`config.mk`:
```
export PLATFORM = ihp-sg13g2
export DESIGN_NAME = dmem_arbiter
export DESIGN_NICKNAME = d
export VERILOG_FILES = /design/src/rtl/dmem_arb_pkg.sv /design/src/rtl/dmem_arb_rr_pick.sv /design/src/rtl/dmem_arbiter.sv
export SDC_FILE = /design/constraint.sdc
export NUM_CORES = 1
export LEC_CHECK = 0
export BUFFER_PORTS_ARGS = -buffer_cell sg13g2_buf_2
export CORE_MARGIN = 24
export CORE_UTILIZATION = 43
export DETAILED_ROUTE_END_ITERATION = 6
export GPL_TIMING_DRIVEN = 0
export HOLD_SLACK_MARGIN = 0.15
export PLACE_DENSITY_LB_ADDON = 0.25
export SETUP_SLACK_MARGIN = 0.1
export SKIP_LAST_GASP = 1
export SYNTH_ARGS = -nofsm -noshare
export SYNTH_HDL_FRONTEND = slang
export SYNTH_SLANG_ARGS = --single-unit
```
`constraint.sdc`:
```
create_clock -name clk -period 1 [get_ports clk]
set_input_delay 0.1 -clock clk [delete_from_list [all_inputs] [get_ports clk]]
set_output_delay 0.1 -clock clk [all_outputs]
set_load 0.03 [all_outputs]
```
`src/rtl/dmem_arb_pkg.sv`:
```
// dmem_arb_pkg: shared types and constants for the data-memory arbiter.
//   arb_state_t      : arbiter FSM states
//   DMEM_REGION_DEF  : default addr[31:28] value that selects data memory
//   LB..SW           : func3 access-size codes forwarded to the memory
package dmem_arb_pkg;

    typedef enum logic [1:0] {IDLE, OWN0, OWN1} arb_state_t;

    localparam logic [3:0] DMEM_REGION_DEF = 4'h0;

    localparam logic [2:0] LB  = 3'b000;
    localparam logic [2:0] LH  = 3'b001;
    localparam logic [2:0] LW  = 3'b010;
    localparam logic [2:0] LBU = 3'b100;
    localparam logic [2:0] LHU = 3'b101;
    localparam logic [2:0] SB  = 3'b000;
    localparam logic [2:0] SH  = 3'b001;
    localparam logic [2:0] SW  = 3'b010;

endpackage

```
`src/rtl/dmem_arb_rr_pick.sv`:
```
// dmem_arb_rr_pick: combinational two-way round-robin picker.
//   req[1:0] : request vector
//   rr_last  : port that took the most recent beat
//   winner   : selected port (valid when any=1)
//   any      : at least one request present
module dmem_arb_rr_pick (
    input  logic [1:0] req,
    input  logic       rr_last,
    output logic       winner,
    output logic       any
);

    assign any    = |req;
    // On a tie the port that did not go last wins.
    assign winner = (&req) ? ~rr_last : req[1];

endmodule

```
`src/rtl/dmem_arbiter.sv`:
```
// dmem_arbiter: shares a single-port data memory between two masters with
// round-robin arbitration, bounded locked bursts and DMEM region checking.
//   clk, rst_n            : clock, asynchronous active-low reset
//   mN_req/we/lock/addr/wdata/func3 : master N request (held until mN_ack)
//   mN_ack/err            : beat issued / beat rejected as out-of-region
//   mN_rdata/rvalid       : registered load data, valid one cycle after ack
//   mem_*                 : data memory interface (mem_rdata combinational)
//   contention_cnt        : cycles with a waiting request; built only when
//                           DMEM_ARB_PERF_CNT_EN is defined, otherwise 0
module dmem_arbiter
    import dmem_arb_pkg::*;
#(
    parameter int         ADDR_W      = 32,
    parameter int         DATA_W      = 32,
    parameter int         MAX_BURST   = 4,
    parameter logic [3:0] DMEM_REGION = DMEM_REGION_DEF
) (
    input  logic              clk,
    input  logic              rst_n,
    input  logic              m0_req,
    input  logic              m0_we,
    input  logic              m0_lock,
    input  logic [ADDR_W-1:0] m0_addr,
    input  logic [DATA_W-1:0] m0_wdata,
    input  logic [2:0]        m0_func3,
    output logic              m0_ack,
    output logic              m0_err,
    output logic [DATA_W-1:0] m0_rdata,
    output logic              m0_rvalid,
    input  logic              m1_req,
    input  logic              m1_we,
    input  logic              m1_lock,
    input  logic [ADDR_W-1:0] m1_addr,
    input  logic [DATA_W-1:0] m1_wdata,
    input  logic [2:0]        m1_func3,
    output logic              m1_ack,
    output logic              m1_err,
    output logic [DATA_W-1:0] m1_rdata,
    output logic              m1_rvalid,
    output logic [ADDR_W-1:0] mem_addr,
    output logic [DATA_W-1:0] mem_wdata,
    output logic [2:0]        mem_func3,
    output logic              mem_wr_en,
    output logic              mem_rd_en,
    input  logic [DATA_W-1:0] mem_rdata,
    output logic [15:0]       contention_cnt
);

    localparam int CW = $clog2(MAX_BURST + 1);
    localparam logic [CW-1:0] BURST_LAST = CW'(MAX_BURST - 1);

    arb_state_t        state, state_nx;
    logic              rr_last, rr_nx;
    logic [CW-1:0]     beat_cnt;
    logic [ADDR_W-1:0] addr_q;
    logic [DATA_W-1:0] wdata_q;
    logic [2:0]        func3_q;
    logic              winner, any;

    wire               owner     = (state == OWN1);
    wire               o_req     = owner ? m1_req   : m0_req;
    wire               o_we      = owner ? m1_we    : m0_we;
    wire               o_lock    = owner ? m1_lock  : m0_lock;
    wire [ADDR_W-1:0]  o_addr    = owner ? m1_addr  : m0_addr;
    wire [DATA_W-1:0]  o_wdata   = owner ? m1_wdata : m0_wdata;
    wire [2:0]         o_func3   = owner ? m1_func3 : m0_func3;
    wire               other_req = owner ? m0_req   : m1_req;
    wire               beat      = (state != IDLE) && o_req;
    wire               in_region = (o_addr[ADDR_W-1 -: 4] == DMEM_REGION);
    wire               stay      = !other_req || (o_lock && beat_cnt < BURST_LAST);

    dmem_arb_rr_pick u_pick (
        .req    ({m1_req, m0_req}),
        .rr_last(rr_last),
        .winner (winner),
        .any    (any)
    );

    always_comb begin
        state_nx = state;
        rr_nx    = rr_last;
        if (state == IDLE) begin
            state_nx = any ? (winner ? OWN1 : OWN0) : IDLE;
        end else if (beat) begin
            rr_nx    = owner;
            state_nx = stay ? state : (owner ? OWN0 : OWN1);
        end else begin
            // Owner dropped its request: hand over immediately or go idle.
            state_nx = other_req ? (owner ? OWN0 : OWN1) : IDLE;
        end
    end

    assign m0_ack    = beat & ~owner;
    assign m1_ack    = beat & owner;
    assign m0_err    = m0_ack & ~in_region;
    assign m1_err    = m1_ack & ~in_region;
    assign mem_wr_en = beat & in_region & o_we;
    assign mem_rd_en = beat & in_region & ~o_we;
    assign mem_addr  = beat ? o_addr  : addr_q;
    assign mem_wdata = beat ? o_wdata : wdata_q;
    assign mem_func3 = beat ? o_func3 : func3_q;

    always_ff @(posedge clk or negedge rst_n) begin
        if (!rst_n) begin
            state     <= IDLE;
            rr_last   <= 1'b1;
            beat_cnt  <= '0;
            addr_q    <= '0;
            wdata_q   <= '0;
            func3_q   <= '0;
            m0_rdata  <= '0;
            m1_rdata  <= '0;
            m0_rvalid <= 1'b0;
            m1_rvalid <= 1'b0;
        end else begin
            state     <= state_nx;
            rr_last   <= rr_nx;
            // Saturates at the last allowed burst beat; any owner change restarts it.
            beat_cnt  <= (state_nx != state) ? '0 :
                         (beat && beat_cnt != BURST_LAST) ? beat_cnt + 1'b1 : beat_cnt;
            m0_rvalid <= mem_rd_en & ~owner;
            m1_rvalid <= mem_rd_en & owner;
            if (mem_rd_en && !owner) m0_rdata <= mem_rdata;
            if (mem_rd_en && owner)  m1_rdata <= mem_rdata;
            if (beat) begin
                addr_q  <= o_addr;
                wdata_q <= o_wdata;
                func3_q <= o_func3;
            end
        end
    end

`ifdef DMEM_ARB_PERF_CNT_EN
    logic [15:0] cnt;
    wire         waiting = (m0_req & ~m0_ack) | (m1_req & ~m1_ack);

    always_ff @(posedge clk or negedge rst_n) begin
        if (!rst_n) cnt <= '0;
        else if (waiting && cnt != 16'hFFFF) cnt <= cnt + 16'd1;
    end

    assign contention_cnt = cnt;
`else
    assign contention_cnt = 16'd0;
`endif

endmodule

```
# --- Yosys cells after proc, flatten, opt, wreduce, memory -nomap -nowiden ---
# Index checks and enable logic that the tools add are counted.
word_totals:
  regBits: 139
  input_bits: 174
  output_inout_bits: 155
classes:
  n_addsub: 1
  order_cmp: 1
  n_eq_ne: 3
  mux: 20
  bitwise: 14
  reduce_logical: 15
op_table:
  columns: ["operator", "count"]
  rows:
  - ["2-to-1 mux 32 bit", 4]
  - ["2-to-1 mux 2 bit", 7]
  - ["2-to-1 mux 3 bit", 4]
  - ["AND 1 bit", 9]
  - ["logical AND 1 bit", 5]
  - ["2-to-1 mux 1 bit", 5]
  - ["NOT 1 bit", 5]
  - ["logical NOT 4 bit", 1]
  - ["AND reduction 2 bit", 2]
  - ["nonzero test 2 bit", 2]
  - ["adder 3 x 1 -> 3 bit, second input constant", 1]
  - ["less-than comparator 3 x 2 -> 1 bit, second input constant", 1]
  - ["!= test 3 x 2 -> 1 bit, second input constant", 1]
  - ["== test 2 bit, second input constant", 1]
  - ["logical NOT 1 bit", 2]
  - ["logical NOT 2 bit", 1]
  - ["!= test 2 bit", 1]
  - ["OR reduction 2 bit", 1]
  - ["logical OR 1 bit", 1]

# --- Longest topological paths before layout ---
# Gate-level depths: netlist of run 1.
depth:
  word_depth: 9
  mapped_depth: 9
  ltp_nobuf: 5

# --- By module ---
# A second synthesis of run 1 with hierarchy kept.
unflattened:
  hier_cells: 445
  area_unflattened_um2: 11652.1
modules_own_cells:
  columns: ["module", "n_inst", "cells_each", "area_each_um2", "seq_area_each_um2"]
  rows:
  - ["dmem_arbiter", 1, 442, 11628.5, 6809.4]
  - ["dmem_arb_rr_pick", 1, 3, 23.6, 0.0]

# --- Worst setup path before layout of run 1 ---
# OpenSTA, ideal clock, no wires.
synth_timing:
  path_kind: "register -> register"
  start: "register state[0]"
  end: "register addr_q[0]"
  setup_time_ns: 0.201
  t_arrival_ns: 1.032
  required_time_ns: 0.799
  slack_ns: -0.233
  stages_incl_launch_ff: 10
  n_path_buf: 5
  period_less_slack_ns: 1.233
  path_cell_list: "dfrbpq_1 buf_8 nand3b_1 buf_4 nand2_2 buf_8 buf_2 buf_2 nor2_1 a21oi_1"
synth_between:
  elab_chain_len: 4
synth_rtl:
  columns: ["item", "line", "source"]
  rows:
  - ["start, declared", "dmem_arbiter.sv:52", "arb_state_t state, state_nx;"]
  - ["start signal, assigned", "dmem_arbiter.sv:116", "state <= state_nx;"]
  - ["== test 2 bit", "dmem_arbiter.sv:60", "wire owner = (state == OWN1);"]
  - ["2-to-1 mux 1 bit", "dmem_arbiter.sv:61", "wire o_req = owner ? m1_req : m0_req;"]
  - ["logical AND 1 bit", "dmem_arbiter.sv:68", "wire beat = (state != IDLE) && o_req;"]
  - ["2-to-1 mux 32 bit *", null, null]
  - ["named net mem_addr[0]", "dmem_arbiter.sv:40", "output logic [ADDR_W-1:0] mem_addr,"]
  - ["end signal, assigned", "dmem_arbiter.sv:126", "addr_q <= o_addr;"]
  - ["end, declared", "dmem_arbiter.sv:55", "logic [ADDR_W-1:0] addr_q;"]
# Mark *: on every way through the listed nets, which the timed path passes. The rest lies on a longest branch.
# A chain may end at the register's enable or synchronous reset.

# --- Final worst setup path of run 1 ---
layout_timing:
  start: "register state[0]"
  end: "register wdata_q[8]"
layout_between:
  elab_chain_len: 4
layout_rtl:
  columns: ["item", "line", "source"]
  rows:
  - ["== test 2 bit", "dmem_arbiter.sv:60", null]
  - ["2-to-1 mux 1 bit", "dmem_arbiter.sv:61", null]
  - ["logical AND 1 bit", "dmem_arbiter.sv:68", null]
  - ["2-to-1 mux 32 bit *", null, null]
  - ["end signal, assigned", "dmem_arbiter.sv:127", "wdata_q <= o_wdata;"]
  - ["end, declared", "dmem_arbiter.sv:56", "logic [DATA_W-1:0] wdata_q;"]
# Mark *: on every way between the ends. The rest lies on a longest branch, timed or not.

==> results.md, run 1 <==
- Routed vias/inst: 5.85
- Io pins: 329
- FF/Latch Area: 6810 um2
- Clock Skews: around 0.0072 ns
- Max-fanout violation count: 1
- Failing checks: negative hold slack, max-fanout violations, negative setup slack
- TritonCTS clock tree: done
- CTS Root Cell: buf_8
- All-layer global routing usage: 12.5%
- Routed vias: around 7200
- Power Dens Cells: ~1300 nW/um2
- Die height: 211 um
- Leak: 0.542 uW
- Clock transition at path regs: 0.03 ns
- Metal3 WL post-DR: between 15000 and 20000 um
- Cell mode on critical path: buf_1
- Clock latency on the worst-skew pair: 0.37 ns
- Xor/xnor cell area share of the yosys netlist: 0%
- Commonest cells after routing, fill and taps aside: buf_2, buf_1, buf_8
- Final setup margin: -0.697 ns
- Post-DP HPWL: between 20000 and 30000 um
- FILL cells: slightly above 700
- Total global routing overflow: 0
- Largest net degree at the start of global routing: 17
- Total of max-cap violations: 0
- Die ar.: about 44000 um2
- # diodes: 0
- Post-cts hold buffer count: 46
- Clock Sinks: 139
- Global-route wire length before repair: 61300 um
- Sequential element share of the synthesized area: about 60%
- Starting Density: 44.1%
- CP max stage delay: 0.19 ns
- Design area: about 22000 um2
- Post-Synthesis Cells: around 580
- CP Data Required Time: 1.26 ns
- Worst r2r path cells: 19
- Fin crit period: 1.70 ns
- Hold Crit Endpoint: addr_q[23]
- Wire length per cell: 36.2 um
- Worst VDD drop: 14.7 mV
- Status: finished, violations left
- Cell family with most CP delay: buffers and inverters
- H-tree Lvls: 5
- Critical Path End Type: register
- Yosys reg bits: ~140
- Syn Std Cell Area: 11400 um2
- Vias in the first global route: 7246
- Final Setup Violations: 210
- R2R Path Start: state[0]
- Syn avg cell area: 19.6 um2
- Layout area overhead: 96.4%
- Worst Path Max Fanout: 8
- Core box area: 25800 um2
- Rows: 42
- Placed cell count: 969
- Post-synth cell types: 27
- Rel. slew slack: 86.7%
- GPL Wtd Cong: 0.612
- Critical R2R Capture: wdata_q[8]
- Max Freq: 589 MHz
- TritonCTS Buffers: between 40 and 50
- Most common cell after layout, fill and taps aside: buf_2
- Metal4 wire len: 2080 um
- Crit path launch type: register
- Mux contribution to synthesized area: 10.5%
- Fin cells: 1234
- CP bufs+invs: 15
- Port bufs: about 310
- Largest family of logic cells by synthesized area: simple AND/OR/NAND/NOR gates
- Slowest cell on crit path: dfrbpq_1
- Placed cell area: 15400 um2
- Final #Nets: 1399
- Die width: 211 um
- Simple-gate area share of the yosys netlist: 12.2%
- Layout cell share with drive strength beyond 1: 51.9%
- Starting DRC count in detailed routing: ~480
- Final hold vios: 7
- Routed Metal2 length: 24700 um
- First-pass iteration count of the detailed router: 4
- Residual DRC: 0
- Min-delay worst type: primary input to register
- Hold path startpoint: m0_addr[23]
- Antenna viol nets, final: 0
- Total chip power: 29800 uW
- Area of the multi-input gates: 4670 um2
- Worst path arrival time: just under 2 ns
- Compound-cell area share of the yosys netlist: 11.9%
- CP Cell Sequence: buf_8, buf_4, buf_8, nand2_2, nand2_2, buf_8, buf_16, buf_16, buf_16, buf_16, nor2_2, a21oi_2, buf_1, buf_1, buf_1, buf_1, buf_1, buf_1, buf_1
- Clock Tree Buf Depth: 3
- Slew at the pin closest to its max-slew limit: 0.334 ns
- CP Class: register to register
- Drt total wl: 44700 um
- Final worst path period share: 170%
- Slew Limit Fails: 0
- N_taps: 0
- Hold path cells: 3
- Unrepaired setup endpoints after global routing: true
- Initial antenna violation count: 0
- Worst Hold Slack: -0.0108 ns
- Synth warn: 1
- R2R setup slack: -0.70 ns
## power breakdown
part	switching [uW]	total (uW)	internal (uW)
Clock	2130	6900	4770
Sequential	555	10400	9810
Combinational	5860	12600	6720
Total	8540	29800	21300
## per-layer routing
layer   part of all wire (%)  vias up  GRT usage (%)
Metal1                     -     3371              -
Metal2                    55     3555           33.1
Metal3                    40      285           18.1
Metal4                   4.6        3          0.383
Metal5                0.0067        -              0
## timing repair
item	CTS	global route
resized for setup	397	59
setup buffers	110	50
gates cloned	0	0
pin swaps	27	13
endpoints found under the setup margin	217	219
hold endpoints to repair	129	54
## cells by family after synthesis
logic type	count (synthesis)
AOI/OAI and AO/OA	148
buffers and inverters	65
DFF	139
muxes	66
other	1
and+or+nand+nor	163
## stage by stage
| stage | TNS [ns] | util, % | setup WS (ns) |
|---|---|---|---|
| finish | -89.92 | 86.6 | -0.697 |
| floorplan | -10.82 | - | -0.191 |
| CTS | -73.04 | 83.6 | -0.579 |
| global placement | -170.12 | 57.9 | -1.07 |
| global route | -103.64 | 86.6 | -0.777 |
| detailed placement | -107.92 | 59.6 | -0.721 |
## layout make-up
type	count	area share, %
sequential	139	30.5
buffer	59	6.07
timing repair buffer	577	34.9
multi-input combinational	377	20.9
inverter	6	0.162
clock buffer	49	6.73
tie	16	0.519
clock inverter	11	0.268
## state kept, by name, summed over array words and instances, names as in the netlist
register	count
addr_q	32
m0_rdata	32
m1_rdata	32
wdata_q	32
beat_cnt	3
func3_q	3
state	2
m0_rvalid	1
m1_rvalid	1
rr_last	1
## cells in the mapped netlist (all sizes together)
library cell  number  area share [%]
nand4              1           0.096
nor4               2            0.29
a22oi              2            0.19
tielo              1           0.064
and3               1            0.11
mux2              66              11
nand3b             1            0.11
buf               59             5.3
inv                6            0.29
and4               3            0.38
dfrbpq           139              60
nor3               1           0.080
nor2b              4            0.32
nor2              72             4.6
nand2b             2            0.16
or2                1           0.080
nand2              4            0.29
and2              67             5.3
nand3              4            0.32
a21oi            138              11
a21o               2            0.22
o21ai              6            0.48
## worst register-to-register path: stages (launching register included)
cell and delay [ns]:
dfrbpq_1 0.19, buf_8 0.08, buf_4 0.08, buf_8 0.07
nand2_2 0.06, nand2_2 0.05, buf_8 0.08, buf_16 0.07
buf_16 0.08, buf_16 0.08, buf_16 0.07, nor2_2 0.03
a21oi_2 0.10, buf_1 0.10, buf_1 0.07, buf_1 0.07
buf_1 0.08, buf_1 0.09, buf_1 0.07, buf_1 0.06
## how the worst max path moves through the flow
| stage | from | to | slack (ns) | cells past startpoint |
|---|---|---|---|---|
| finish | state[0] | wdata_q[8] | -0.70 | 19 |
| global route | state[0] | wdata_q[8] | -0.78 | 19 |
| CTS | state[1] | mem_wdata[3] | -0.58 | 11 |
| detailed placement | state[0] | mem_addr[19] | -0.72 | 11 |
| global placement | rst_n | addr_q[0] | -1.07 | 1 |
| floorplan | state[0] | addr_q[13] | -0.19 | 8 |
No activity file was read; power rests on OpenSTA's default activity.
==> run 2: changes to the inputs <==
CAP_MARGIN = 15   (was not set)
SKIP_CTS_REPAIR_TIMING = 1   (was not set)
==> run 2 against run 1 <==
Against the previous run:
- the run still ends with negative hold slack, max-fanout violations, negative setup slack unresolved
- final cell count shrank 7.5%
- clock-buffer cell count unchanged
- die area is the same
- sequential share of layout area up 1.9 points
- global-route usage down 2.8 points
- clock skew fell by 0.0016 ns
- first-iteration DRC count shrank 26%
- combinational power is 11% lower
- flip-flop and latch count stayed put
==> results.md, run 2 (synthesis results as in run 1) <==
- All-layer global routing usage: 9.68% (was 12.5%)
- Largest net degree at the start of global routing: 17 (unchanged)
- CP bufs+invs: 8 (was 15)
- Worst r2r path cells: 17 (was 19)
- Clock latency on the worst-skew pair: 0.37 ns (about the same)
- Routed vias/inst: 5.56 (was 5.85)
- Most Crowded Layer GR: Metal2 (unchanged)
- Cell family with most CP delay: buffers and inverters (unchanged)
- Crit path launch type: register (unchanged)
- Global-route wire length before repair: 47500 um (was 61300 um)
- Die height: 211 um (unchanged)
- Hold path startpoint: m0_wdata[7] (was m0_addr[23])
- Final setup margin: -0.594 ns (was -0.697 ns)
- Failing checks: negative hold slack, max-fanout violations, negative setup slack (unchanged)
- Metal3 usage: 16.2% (was 18.1%)
- Final #Nets: 1307 (was 1399)
- GRT Metal4 Usage: 0% (was 0.383%)
- Starting DRC count in detailed routing: 352 (was 477)
- Core box area: 25800 um2 (unchanged)
- Critical R2R Capture: wdata_q[18] (was wdata_q[8])
- Residual DRC: 0 (unchanged)
- GPL Wtd Cong: 0.612 (unchanged)
- Slew at the pin closest to its max-slew limit: 0.353 ns (was 0.334 ns)
- Vias in the first global route: 6075 (was 7246)
- Unrepaired setup endpoints after global routing: true (unchanged)
- Min-delay worst type: primary input to register (unchanged)
- Die width: 211 um (unchanged)
- # diodes: 0 (unchanged)
- Drt total wl: 38500 um (was 44700 um)
- Clock Skews: 0.00552 ns (was 0.00717 ns)
- CP Class: register to output port (was register to register)
- Post-DP HPWL: 27200 um (unchanged)
- Port bufs: 312 (unchanged)
- H-tree Lvls: 5 (unchanged)
- Worst Path Max Fanout: 8 (unchanged)
- Hold Crit Endpoint: wdata_q[7] (was addr_q[23])
- Slowest cell on crit path: dfrbpq_1 (unchanged)
- Rows: 42 (unchanged)
- CP Data Required Time: 0.90 ns (was 1.26 ns)
- Initial antenna violation count: 0 (unchanged)
- Total of max-cap violations: 0 (unchanged)
- Antenna viol nets, final: 0 (unchanged)
- Max-fanout violation count: 1 (unchanged)
- Hold path cells: 3 (unchanged)
- Clock Tree Buf Depth: 3 (unchanged)
- Slew Limit Fails: 0 (unchanged)
- DP Worst Slack: -0.721 ns (unchanged)
- Layout area overhead: 85.0% (was 96.4%)
- Final core occ: 81.5% (was 86.6%)
- First-pass iteration count of the detailed router: 4 (unchanged)
- Starting Density: 44.1% (unchanged)
- GR Layer Usage Metal2: 23.3% (was 33.1%)
- Status: finished, violations left (unchanged)
- Final Setup Violations: 208 (was 210)
- Power Dens Cells: 1340 nW/um2 (was 1330 nW/um2)
- Wire length per cell: 33.7 um (was 36.2 um)
- Leak: 0.585 uW (was 0.542 uW)
- Worst path arrival time: 1.49 ns (was 1.95 ns)
- N_taps: 0 (unchanged)
- Fin crit period: 1.59 ns (was 1.70 ns)
- Die ar.: 44400 um2 (unchanged)
- Max Freq: 627 MHz (was 589 MHz)
- Layout cell share with drive strength beyond 1: 52.6% (was 51.9%)
- TritonCTS clock tree: done (unchanged)
- Placed cell area: 15400 um2 (unchanged)
- Rel. slew slack: 85.9% (was 86.7%)
- Critical Path End Type: output port (was register)
- Design area: 21100 um2 (was 22400 um2)
- Worst VDD drop: 17.8 mV (was 14.7 mV)
- Final hold vios: 17 (was 7)
- TritonCTS Buffers: 49 (unchanged)
- R2R Path Start: state[0] (unchanged)
- Cell mode on critical path: buf_8 (was buf_1)
- Final worst path period share: 159% (was 170%)
- CTS Root Cell: buf_8 (unchanged)
- Worst Hold Slack: -0.0291 ns (was -0.0108 ns)
- R2R setup slack: -0.52 ns (was -0.70 ns)
- Clock transition at path regs: 0.02 ns (was 0.03 ns)
- Routed vias: 6345 (was 7214)
- Clock Sinks: 139 (unchanged)
- Total global routing overflow: 0 (unchanged)
- Most common cell after layout, fill and taps aside: buf_2 (unchanged)
- CP Cell Sequence: buf_8, nand3b_1, buf_4, nand2_2, buf_8, buf_16, buf_16, buf_8, buf_16, nor2_2, a21oi_2, buf_8 (was buf_8, buf_4, buf_8, nand2_2, nand2_2, buf_8, buf_16, buf_16, buf_16, buf_16, nor2_2, a21oi_2, buf_1, buf_1, buf_1, buf_1, buf_1, buf_1, buf_1)
- Commonest cells after routing, fill and taps aside: buf_2, buf_8, dfrbpq_1 (was buf_2, buf_1, buf_8)
- CP max stage delay: 0.18 ns (was 0.19 ns)
- TNS Setup: -70.39 ns (was -89.92 ns)
- Io pins: 329 (unchanged)
## run 2: cell count changes in the layout (fill, tap and decap cells not counted), sizes merged
cell	delta
dlygate4sd3	-10
buf	-82
## run 2: worst max path at each step
stage | startpoint | endpoint | slack, ns | depth (start not counted)
after floorplan | state[0] | addr_q[13] | -0.19 | 8
after CTS | state[1] | mem_addr[22] | -1.12 | 11
after global placement | rst_n | addr_q[0] | -1.07 | 1
final | state[0] | mem_wdata[10] | -0.59 | 12
after detailed placement | state[0] | mem_addr[19] | -0.72 | 11
after global routing | state[0] | mem_wdata[16] | -0.69 | 10
## run 2: worst reg2reg max path, delay by kind of cell, from the launching register on
family / cells / stage delay (ns)
buffers and inverters: 13 / 0.98
flip-flops: 1 / 0.18
AND/OR/NAND/NOR: 3 / 0.17
AO/OA/AOI/OAI: 1 / 0.08
## run 2: per-stage QoR
| stage | cells | power (uW) |
|---|---|---|
| 6_report | 1142 | 28300 |
| 5_1_grt | 1142 | 29300 |
| 4_1_cts | 1029 | 23700 |
| 3_5_place_dp | 969 | 16900 |
| 3_3_place_gp | 909 | 16700 |
| 2_1_floorplan | 597 | 14300 |
## run 2: per-layer routing
metal / routed length (um) / up-vias
Metal3: 16200 / 137
Metal4: 953 / 2
Metal1: - / 3187
Metal5: 12 / -
Metal2: 21300 / 3019
## run 2: cell type report
| cell class | instances | area [um2] |
|---|---|---|
| flip-flops and latches | 139 | 6810 |
| repair buffers | 485 | 6590 |
| fillers | 841 | 4780 |
| multi-input cells | 377 | 4640 |
| clock buffers | 49 | 1500 |
| plain buffers | 59 | 1290 |
| tie cells | 16 | 116 |
| clock inverters | 11 | 59.9 |
| inverters | 6 | 39.9 |
## run 2: power by group
part | switching, uW | internal, uW
sequential | 490 | 9800
clock | 2040 | 4770
combinational | 5270 | 5950
total | 7800 | 20500
==> run 3: changes to the inputs <==
CORE_UTILIZATION = 45   (was 43)
clock period = 1.7 ns   (was 1 ns; I/O delays follow)
==> run 3 against run 2 <==
Against the previous run:
- the flow finishes with violations (max-fanout violations, negative setup slack)
- non-clock buffer count rose by 91
- setup slack improved by 0.52 ns
- clock power fell by 40%
- sequential share of layout area fell by 1.0 points
- sequential power fell by 41%
- design area rose by 3.2%
- combinational power fell by 35%
- clock skew barely moved
- final cell count rose by 8.0%
- critical path type is now register to register
- critical endpoint is now wdata_q[2]
- highest routed layer unchanged
==> results.md, run 3 (synthesis results as in run 1) <==
- Antenna viol nets, final: 0 (unchanged)
- Min-delay worst type: primary input to register (unchanged)
- Rel. slew slack: 82.7% (was 85.9%)
- Total chip power: 17400 uW (was 28300 uW)
- All-layer global routing usage: 10.1% (was 9.68%)
- Io pins: 329 (unchanged)
- Placed cell count: 969 (unchanged)
- Die ar.: 42900 um2 (was 44400 um2)
- Leak: 0.492 uW (was 0.585 uW)
- Fin crit period: 1.77 ns
- Clock Tree Buf Depth: 3 (unchanged)
- Worst Setup SP: state[0] (unchanged)
- Port bufs: 312 (unchanged)
- Routed vias: 7589 (was 6345)
- Die height: 207 um (was 211 um)
- Post-DP HPWL: 27700 um (was 27200 um)
- Residual DRC: 0 (unchanged)
- Slew at the pin closest to its max-slew limit: 0.434 ns (was 0.353 ns)
- Layout area overhead: 90.9% (was 85.0%)
- Status: finished, violations left (unchanged)
- Critical Path End Type: register (was output port)
- GPL Wtd Cong: 0.593 (was 0.612)
- Rows: 41 (was 42)
- TritonCTS clock tree: done (unchanged)
- R2R Path Start: state[0] (unchanged)
- CP max stage delay: 0.19 ns (was 0.18 ns)
- Worst VDD drop: 17.1 mV (was 17.8 mV)
- Commonest cells after routing, fill and taps aside: buf_2, dlygate4sd3_1, dfrbpq_1 (was buf_2, buf_8, dfrbpq_1)
- N_taps: 0 (unchanged)
- TritonCTS Buffers: 49 (unchanged)
- Die width: 207 um (was 211 um)
- Final Setup Violations: 1 (was 208)
- Max-fanout violation count: 1 (unchanged)
- CP Data Required Time: 1.96 ns (was 0.90 ns)
- Routed vias/inst: 6.15 (was 5.56)
- Drt total wl: 48400 um (was 38500 um)
- Clock Sinks: 139 (unchanged)
- Max Freq: 565 MHz
- CTS Root Cell: buf_8 (unchanged)
- Global-route wire length before repair: 46800 um (was 47500 um)
- H-tree Lvls: 5 (unchanged)
- Worst Path Max Fanout: 8 (unchanged)
- Slew Limit Fails: 0 (unchanged)
- Clock Skews: 0.00527 ns (was 0.00552 ns)
- Crit path launch type: register (unchanged)
- Clock latency on the worst-skew pair: 0.37 ns (about the same)
- Slowest cell on crit path: dfrbpq_2 (was dfrbpq_1)
- Cell mode on critical path: buf_1 (was buf_8)
- Total global routing overflow: 0 (unchanged)
- Starting Density: 46.2% (was 44.1%)
- Hold path startpoint: m0_wdata[18] (was m0_wdata[7])
- Failing checks: max-fanout violations, negative setup slack (was negative hold slack, max-fanout violations, negative setup slack)
- Final #Nets: 1398 (was 1307)
- Unrepaired setup endpoints after global routing: true (unchanged)
- Wire length per cell: 39.3 um (was 33.7 um)
- Final setup margin: -0.0697 ns (was -0.594 ns)
- Most common cell after layout, fill and taps aside: buf_2 (unchanged)
- Worst path arrival time: 2.02 ns (was 1.49 ns)
- Clock transition at path regs: 0.03 ns (was 0.02 ns)
- Fin cells: 1233 (was 1142)
- CP Class: register to register (was register to output port)
- TNS Setup: -0.0697 ns (was -70.39 ns)
- Final hold vios: 0 (was 17)
- Largest net degree at the start of global routing: 17 (unchanged)
- Total of max-cap violations: 0 (unchanged)
- First-pass iteration count of the detailed router: 5 (was 4)
- Core box area: 24600 um2 (was 25800 um2)
- Layout cell share with drive strength beyond 1: 45.8% (was 52.6%)
- CP Cell Sequence: buf_8, nand3b_1, buf_4, nand2_2, buf_8, buf_8, buf_16, buf_8, buf_16, a21oi_2, buf_1, buf_1, buf_1, buf_1, buf_1, buf_1, buf_1, buf_1 (was buf_8, nand3b_1, buf_4, nand2_2, buf_8, buf_16, buf_16, buf_8, buf_16, nor2_2, a21oi_2, buf_8)
- Vias in the first global route: 5946 (was 6075)
- Starting DRC count in detailed routing: 970 (was 352)
- Final worst path period share: 104%
- Initial antenna violation count: 0 (unchanged)
- Power Dens Cells: 802 nW/um2 (was 1340 nW/um2)
- # diodes: 0 (unchanged)
-- run 3: metal layers --
layer / GRT usage (%) / routed length [um] / vias up
Metal5: 0 / 24 / -
Metal3: 16.0 / 17800 / 499
Metal1: - / - / 3361
Metal2: 25.3 / 26800 / 3725
Metal4: 0 / 3740 / 4
-- run 3: final timing paths --
| kind | end | slack, ns | cells after the start |
|---|---|---|---|
| worst max-delay path | wdata_q[2] | -0.07 | 18 |
| min in group asynchronous | wdata_q[25] | 0.34 | 3 |
| worst max register to register | wdata_q[2] | -0.07 | 18 |
| max in group asynchronous | wdata_q[9] | 0.55 | 6 |
| worst min register to register | m0_rdata[28] | 0.32 | 1 |
| worst min-delay path | wdata_q[18] | 0.16 | 4 |
-- run 3: final cells by class --
cell class                      count  area (um2)
Sequential cell                   139        6810
Clock buffer                       49        1500
Tie cell                           16         116
Buffer                             59         931
Clock inverter                     11        59.9
Timing Repair Buffer              576        7700
Fill cell                         599        2890
Inverter                            6        32.7
Multi-Input combinational cell    377        4580
-- run 3: through the flow --
step | utilization, % | hold WS, ns | instance area, um2 | setup WS (ns)
finish | 88.3 | 0.158 | 21700 | -0.0697
detailed placement | 59.9 | 0.294 | 14800 | 0.0223
global route | 88.3 | 0.138 | 21700 | -0.116
global placement | 58.2 | 0.290 | 14300 | -0.402
CTS | 66.3 | -0.0287 | 16300 | -0.375
floorplan | - | 0.267 | 11500 | 0.467
-- run 3: power by group --
part | internal [uW] | switching, uW
sequential | 5770 | 335
combinational | 3810 | 3430
clock | 2810 | 1270
-- run 3: critical path: cells and delay by family (launching register included) --
kind,cells,cell delay [ns]
simple gates,2,0.12
compound gates,1,0.10
buf+inv,15,1.23
flops,1,0.19
